### src/rtl/mdu_pkg.sv
// Shared definitions for the iterative multiply/divide sequencer.
//   mdu_op_e    : RV32M unsigned operation select (MUL, MULHU, DIVU, REMU)
//   mdu_state_e : sequencer control states
//   ALU_*       : 2-bit ALU control encodings, shared with the decoder
package mdu_pkg;

  typedef enum logic [1:0] {
    MDU_MUL   = 2'b00,
    MDU_MULHU = 2'b01,
    MDU_DIVU  = 2'b10,
    MDU_REMU  = 2'b11
  } mdu_op_e;

  typedef enum logic [1:0] {
    IDLE = 2'b00,
    RUN  = 2'b01,
    DONE = 2'b10
  } mdu_state_e;

  localparam logic [1:0] ALU_ADD = 2'b00;
  localparam logic [1:0] ALU_SUB = 2'b01;
  localparam logic [1:0] ALU_AND = 2'b10;
  localparam logic [1:0] ALU_OR  = 2'b11;

endpackage

### src/rtl/mdu_sequencer.sv
// Iterative RV32M unsigned MUL/MULHU/DIVU/REMU controller that borrows the
// shared external ALU for one add or subtract per clock, DATA_WIDTH cycles.
// Ports:
//   clk, rst_n               clock, asynchronous active-low reset
//   start, op, src_a, src_b  request and operands, sampled when ready=1
//   abort                    kills an operation in RUN (no done, result kept)
//   ready, busy, done        IDLE / RUN / one-cycle completion pulse
//   result                   registered result, held until next completion
//   alu_op_a, alu_op_b       ALU operand drive (zero outside RUN)
//   alu_control              ALU function (add for multiply, sub for divide)
//   alu_result, alu_cout     ALU sum/difference and raw carry-out
module mdu_sequencer
  import mdu_pkg::*;
#(
  parameter  int DATA_WIDTH = 32,
  localparam int CNT_W      = $clog2(DATA_WIDTH)
) (
  input  logic                  clk,
  input  logic                  rst_n,
  input  logic                  start,
  input  logic [1:0]            op,
  input  logic [DATA_WIDTH-1:0] src_a,
  input  logic [DATA_WIDTH-1:0] src_b,
  input  logic                  abort,
  output logic                  ready,
  output logic                  busy,
  output logic                  done,
  output logic [DATA_WIDTH-1:0] result,
  output logic [DATA_WIDTH-1:0] alu_op_a,
  output logic [DATA_WIDTH-1:0] alu_op_b,
  output logic [1:0]            alu_control,
  input  logic [DATA_WIDTH-1:0] alu_result,
  input  logic                  alu_cout
);

  mdu_state_e            state_q, state_d;
  mdu_op_e               op_q;
  logic [CNT_W-1:0]      cnt_q;
  // acc_q  : product high half (hi) or partial remainder (rem)
  // lo_q   : multiplier / product low half (lo) or dividend / quotient (quo)
  // opnd_q : multiplicand (mcand) or divisor (dvs)
  logic [DATA_WIDTH-1:0] acc_q, acc_d;
  logic [DATA_WIDTH-1:0] lo_q, lo_d;
  logic [DATA_WIDTH-1:0] opnd_q;
  logic [DATA_WIDTH-1:0] result_q;
  logic [DATA_WIDTH-1:0] shifted;
  logic                  is_div;
  logic                  last_iter;

  assign is_div    = op_q[1];
  assign last_iter = (cnt_q == CNT_W'(DATA_WIDTH - 1));
  // Remainder shifted left with the next dividend bit pulled in.
  assign shifted   = {acc_q[DATA_WIDTH-2:0], lo_q[DATA_WIDTH-1]};
  assign result    = result_q;

  // State register
  always_ff @(posedge clk or negedge rst_n) begin
    if (!rst_n) begin
      state_q <= IDLE;
    end else begin
      state_q <= state_d;
    end
  end

  // Next-state logic; abort outranks the final-iteration exit
  always_comb begin
    state_d = state_q;
    unique case (state_q)
      IDLE:    if (start) state_d = RUN;
      RUN: begin
        if (abort)          state_d = IDLE;
        else if (last_iter) state_d = DONE;
      end
      DONE:    state_d = IDLE;
      default: state_d = IDLE;
    endcase
  end

  // Output logic: status flags and ALU drive
  always_comb begin
    ready       = (state_q == IDLE);
    busy        = (state_q == RUN);
    done        = (state_q == DONE);
    alu_op_a    = '0;
    alu_op_b    = '0;
    alu_control = ALU_ADD;
    if (state_q == RUN) begin
      if (is_div) begin
        alu_op_a    = shifted;
        alu_op_b    = opnd_q;
        alu_control = ALU_SUB;
      end else begin
        alu_op_a    = acc_q;
        alu_op_b    = lo_q[0] ? opnd_q : '0;
        alu_control = ALU_ADD;
      end
    end
  end

  // Per-iteration update of the working registers from the ALU response
  always_comb begin
    acc_d = acc_q;
    lo_d  = lo_q;
    if (is_div) begin
      // Carry-out of the subtract means no borrow: the quotient bit is 1.
      acc_d = alu_cout ? alu_result : shifted;
      lo_d  = {lo_q[DATA_WIDTH-2:0], alu_cout};
    end else begin
      // 33-bit sum shifted right: carry enters hi, sum LSB enters lo.
      acc_d = {alu_cout, alu_result[DATA_WIDTH-1:1]};
      lo_d  = {alu_result[0], lo_q[DATA_WIDTH-1:1]};
    end
  end

  // Datapath registers
  always_ff @(posedge clk or negedge rst_n) begin
    if (!rst_n) begin
      op_q     <= MDU_MUL;
      cnt_q    <= '0;
      acc_q    <= '0;
      lo_q     <= '0;
      opnd_q   <= '0;
      result_q <= '0;
    end else begin
      unique case (state_q)
        IDLE: begin
          if (start) begin
            op_q  <= mdu_op_e'(op);
            cnt_q <= '0;
            acc_q <= '0;
            if (op[1]) begin
              lo_q   <= src_a;
              opnd_q <= src_b;
            end else begin
              lo_q   <= src_b;
              opnd_q <= src_a;
            end
          end
        end
        RUN: begin
          if (!abort) begin
            acc_q <= acc_d;
            lo_q  <= lo_d;
            cnt_q <= cnt_q + CNT_W'(1);
            // op[0] set (MULHU, REMU) selects the acc half
            if (last_iter) result_q <= op_q[0] ? acc_d : lo_d;
          end
        end
        default: ;
      endcase
    end
  end

endmodule

### config.mk
export PLATFORM = ihp-sg13g2
export DESIGN_NAME = mdu_sequencer
export DESIGN_NICKNAME = d
export VERILOG_FILES = /design/src/rtl/mdu_pkg.sv /design/src/rtl/mdu_sequencer.sv
export SDC_FILE = /design/constraint.sdc
export NUM_CORES = 1
export LEC_CHECK = 0
export BUFFER_PORTS_ARGS = -buffer_cell sg13g2_buf_2
export CELL_PAD_IN_SITES_DETAIL_PLACEMENT = 1
export CELL_PAD_IN_SITES_GLOBAL_PLACEMENT = 2
export CORE_ASPECT_RATIO = 0.7
export CORE_UTILIZATION = 35
export CTS_CLUSTER_SIZE = 4
export DETAILED_ROUTE_END_ITERATION = 12
export PLACE_DENSITY_LB_ADDON = 0.08
export SYNTH_ARGS = -nofsm -noshare
export SYNTH_HDL_FRONTEND = slang
export SYNTH_SLANG_ARGS = --single-unit
### constraint.sdc
create_clock -name clk -period 2.55 [get_ports clk]
set_input_delay 0.3825 -clock clk [delete_from_list [all_inputs] [get_ports clk]]
set_output_delay 0.3825 -clock clk [all_outputs]
set_load 0.02 [all_outputs]
Word-level counts from Yosys, hierarchy flattened
Index checks and enable logic that the tools add are counted.
{"block": "totals", "reg_bits": 137, "elab_cells": 47}
{"block": "op_classes", "reduce_logical": 6, "eq_ne": 6, "muxes": 26, "addsub": 1, "bitwise": 1}
{"op": "32-bit two-way mux", "count": 15}
{"op": "32-bit case mux with 2 select lines", "count": 2}
{"op": "5-bit two-way mux", "count": 2}
{"op": "5-bit case mux with 2 select lines", "count": 1}
{"op": "2-bit two-way mux", "count": 3}
{"op": "3-bit AND reduction", "count": 2}
{"op": "5-bit by 1-bit adder with 5-bit output (second input constant)", "count": 1}
{"op": "5-bit == test (second input constant)", "count": 1}
{"op": "2-bit != test (second input constant)", "count": 2}
{"op": "2-bit case mux with 2 select lines", "count": 1}
{"op": "2-bit AND reduction", "count": 2}
{"op": "3-bit by 2-bit != test with 1-bit output (second input constant)", "count": 1}
{"op": "2-bit by 1-bit == test with 1-bit output (second input constant)", "count": 1}
{"op": "2-bit == test (second input constant)", "count": 1}
{"op": "2-bit zero test", "count": 1}
{"op": "1-bit two-way mux", "count": 2}
{"op": "2-bit nonzero test", "count": 1}
{"op": "1-bit NOT", "count": 1}

Longest topological paths before layout
{"block": "logic_depth", "depth_word": 4, "ltp_mapped": 8, "mapped_depth_nobuf": 5}

Worst setup path after synthesis
OpenSTA, ideal clock, no wires.
{"block": "synth_timing", "kind": "register to output", "from": "reg op_q[1]", "to": "out alu_op_a[30]", "t_required_ns": 2.168, "stages_incl_launch_ff": 7, "n_path_buf": 4, "path_slack_ns": 1.339, "t_arrival_ns": 0.828, "cell_sequence": "dfrbpq_1 -> buf_2 -> buf_4 -> buf_4 -> buf_2 -> nand2_1 -> a21oi_1"}
{"block": "synth_between", "elab_chain_cells": 2}
{"element": "from (decl)", "line": "mdu_sequencer.sv:37", "source": "mdu_op_e op_q;"}
{"element": "from (signal assigned)", "line": "mdu_sequencer.sv:128", "source": "op_q <= mdu_op_e'(op);"}
{"element": "32-bit two-way mux", "line": "mdu_sequencer.sv:88", "source": "if (is_div) begin"}
{"element": "32-bit two-way mux", "line": "mdu_sequencer.sv:87", "source": "if (state_q == RUN) begin"}
{"element": "to (decl)", "line": "mdu_sequencer.sv:29", "source": "output logic [DATA_WIDTH-1:0] alu_op_a,"}
Every way passes these cells.

Worst setup path in the final report
{"block": "layout_timing", "from": "reg op_q[1]", "to": "out alu_op_a[27]"}
The elaborated chain is that of the path after synthesis.

==> flow_summary.toml <==
[synthesis]
synth_nets = 1069
syn_inst = 966
synth.avg_cell_area_sq_um = 16.3
synth_cell_types = 28
ys_warn_count = 1
synth_area_sq_um = 15700
seq_area_frac_synth_pct = 42.6
ys_ff_latch = 137

[floorplan]
die_width_um = 288
rows = 46
die_area_sq_um = 61300
nWellTaps = 0
core_sq_um = 44000
ioPinCount = 204
fp.dieH_um = 212
initial_core_util_pct = 35.8

[cts]
clock_sinks = 137
h-tree-depth = 5
path_clk_slew_ns = 0.03
root_buffer = "buf_8"
cts_buffers = 49
postCtsSetupRepairBufs = 0
clock_latency_ns = 0.37
cts_tree = "built"
ctsResizeCount = 0
clk_path_buf_depth = 3
postCtsHoldBufs = 0

[power_and_ir_drop]
power_mw = 8.14
cellLeakagePower_nw = 1560
ir_drop_v = 0.00909
power_density_nw_per_um2 = 425

[worst_setup_path]
slowest_delay_ns = 0.23
slowest_stage = "buf_1"
crit_top_cell = "buf_1"
crit_path_end_kind = "output port"
r2r_end = "lo_q[8]$_DFFE_PN0P_"
critPathLaunch = "op_q[1]$_DFFE_PN0P_"
crit_chain = "buf_1, buf_1, buf_1, buf_1, nand2_1, a21oi_1, buf_2"
cp-start-kind = "register"
reg2reg_slack_ns = 0.92
path_max_fanout = 8
reg2regPathDepth = 10
arrival_ns = 1.65
path_class = "reg2out"
crit_family = "buffers and inverters"
required_ns = 2.17
r2r-start = "state_q[1]$_DFFE_PN0P_"
critPathBufInv = 5

[min_path]
holdPathStages = 2
hp-start = "op[0]"
whs_endpoint = "op_q[0]$_DFFE_PN0P_"
min_path_type = "in2reg"

[layout]
nFillCells = 3093
multi_input_area_sq_um = 7990
antenna_cells = 0
layout-drive-gt1-share_pct = 24.1
regArea_sq_um = 6710
nets = 1378
final_util_pct = 43.5
layout-area-overhead-vs-synth_pct = 21.6

[grt]
grt_pass1_vias = 8486
antenna_found_initial = 0
grt_max_degree = 17
grt_overflow_total = 0
grt_usage_pct = 8.36
grt_first_pass_wirelength_um = 59800

[route]
metal4_wirelength_um = 95
vias = 7442
metal2_length_um = 22900
via_per_inst = 5.80
drcViolationCount = 0
first_pass_iters = 4
wl_per_cell_um = 30.3
ant_nets = 0
drt_iter0_markers = 240
totalWireLength_um = 38800
wl_metal3_um = 15800

[placement]
portBuffers = 202
gp_congestion = 0.528
place_hpwl_um = 31400
post-place-ws_ns = 0.887

[timing]
finalHoldViolCount = 0
slew_headroom_pct = 83.4
maxSlewViolCount = 0
final.setup.tns_ns = 0
finalCriticalPeriod_ns = 2.03
finalSetupViolations = 0
layout_setup_ws_ns = 0.522
finalCritPeriodShare_pct = 79.5
fmax_ghz = 0.493
fin_skew_ns = 0.00640
drv_fanout = 1
tightest_slew_ns = 0.416
rsz0062_at_grt = "false"

[run]
cap_viol_max_count = 0

[run_status]
status = "complete, but fails checks"
violations = "fanout limit"
[cell usage after synthesis (all sizes together)]
cell type,n,area [sq um]
a21oi,161,1610
dfrbpq,137,6710
mux2,128,2320
nand2,102,740
nor2b,98,889
buf,84,1010
o21ai,72,653
and2,65,590
nor2,38,352
nand2b,33,305
a21o,31,394
inv,4,23.6
nand3,4,36.3
a22oi,2,21.7
and4,2,30.8
nand3b,2,25.4
or2,1,9.07
or4,1,14.5
tielo,1,7.26
[layer usage]
layer	up-vias	part of all wire [%]	GRT usage [%]
Metal1	4033	-	-
Metal2	3392	59	21.8
Metal3	17	41	12.7
Metal4	0	0.24	0.0356
Metal5	-	0	0
[where the power goes]
part / internal, mW / total [mW] / switching, mW
Combinational: 0.899 / 1.77 / 0.875
Sequential: 3.46 / 3.68 / 0.221
Clock: 1.87 / 2.69 / 0.816
Total: 6.23 / 8.14 / 1.91
[cells by family (layout without fill, tap and decap cells)]
family / count (synthesis) / in the layout / synth area share [%]
flip-flops: 137 / 137 / 42.6
AO/OA/AOI/OAI: 266 / 266 / 17.0
multiplexers: 128 / 128 / 14.8
other: 1 / 1 / 0.0461
buffers and inverters: 88 / 404 / 6.57
AND/OR/NAND/NOR: 346 / 346 / 19.0
[cell usage in the layout, fill, tap and decap left out, drive strengths merged]
| master | Yosys | routed |
|---|---|---|
| a21oi | 161 | 161 |
| and4 | 2 | 2 |
| nand2 | 102 | 102 |
| o21ai | 72 | 72 |
| or4 | 1 | 1 |
| nand3b | 2 | 2 |
| or2 | 1 | 1 |
| and2 | 65 | 65 |
| mux2 | 128 | 128 |
| inv | 4 | 13 |
| a22oi | 2 | 2 |
| nand3 | 4 | 4 |
| buf | 84 | 391 |
| nor2 | 38 | 38 |
| dfrbpq | 137 | 137 |
| nand2b | 33 | 33 |
| a21o | 31 | 31 |
| nor2b | 98 | 98 |
| tielo | 1 | 1 |
[sequential cells by signal (all words and copies together) (netlist names)]
signal and flops:
acc_q 32, cnt_q 5, lo_q 32, op_q 2, opnd_q 32, result 32
state_q 2
[final cells by class]
type | count | area share [%]
Timing Repair Buffer | 342 | 14.9
Clock buffer | 49 | 7.86
Clock inverter | 9 | 0.256
Inverter | 4 | 0.123
Tie cell | 1 | 0.0379
Sequential cell | 137 | 35.1
Multi-Input combinational cell | 740 | 41.7
[how the worst max path moves through the flow]
stage                     cells after the start  slack (ns)               endpoint
after floorplan                               6        1.34           alu_op_a[30]
after global routing                          7        0.35           alu_op_a[27]
after global placement                        8        0.90  acc_q[10]$_DFFE_PN0P_
after detailed placement                      8        0.89   acc_q[7]$_DFFE_PN0P_
after CTS                                     7        0.48           alu_op_a[27]
final                                         7        0.52           alu_op_a[27]
[metrics by stage]
step	cell area, sq um	cells	hold slack, ns
after detailed placement	17600	1224	0.277
final	19100	1282	0.205
after CTS	19100	1282	0.182
after global placement	17600	1224	0.274
after floorplan	15700	966	0.262
after global routing	19100	1282	0.174
Power figures use the tool's default switching activity.
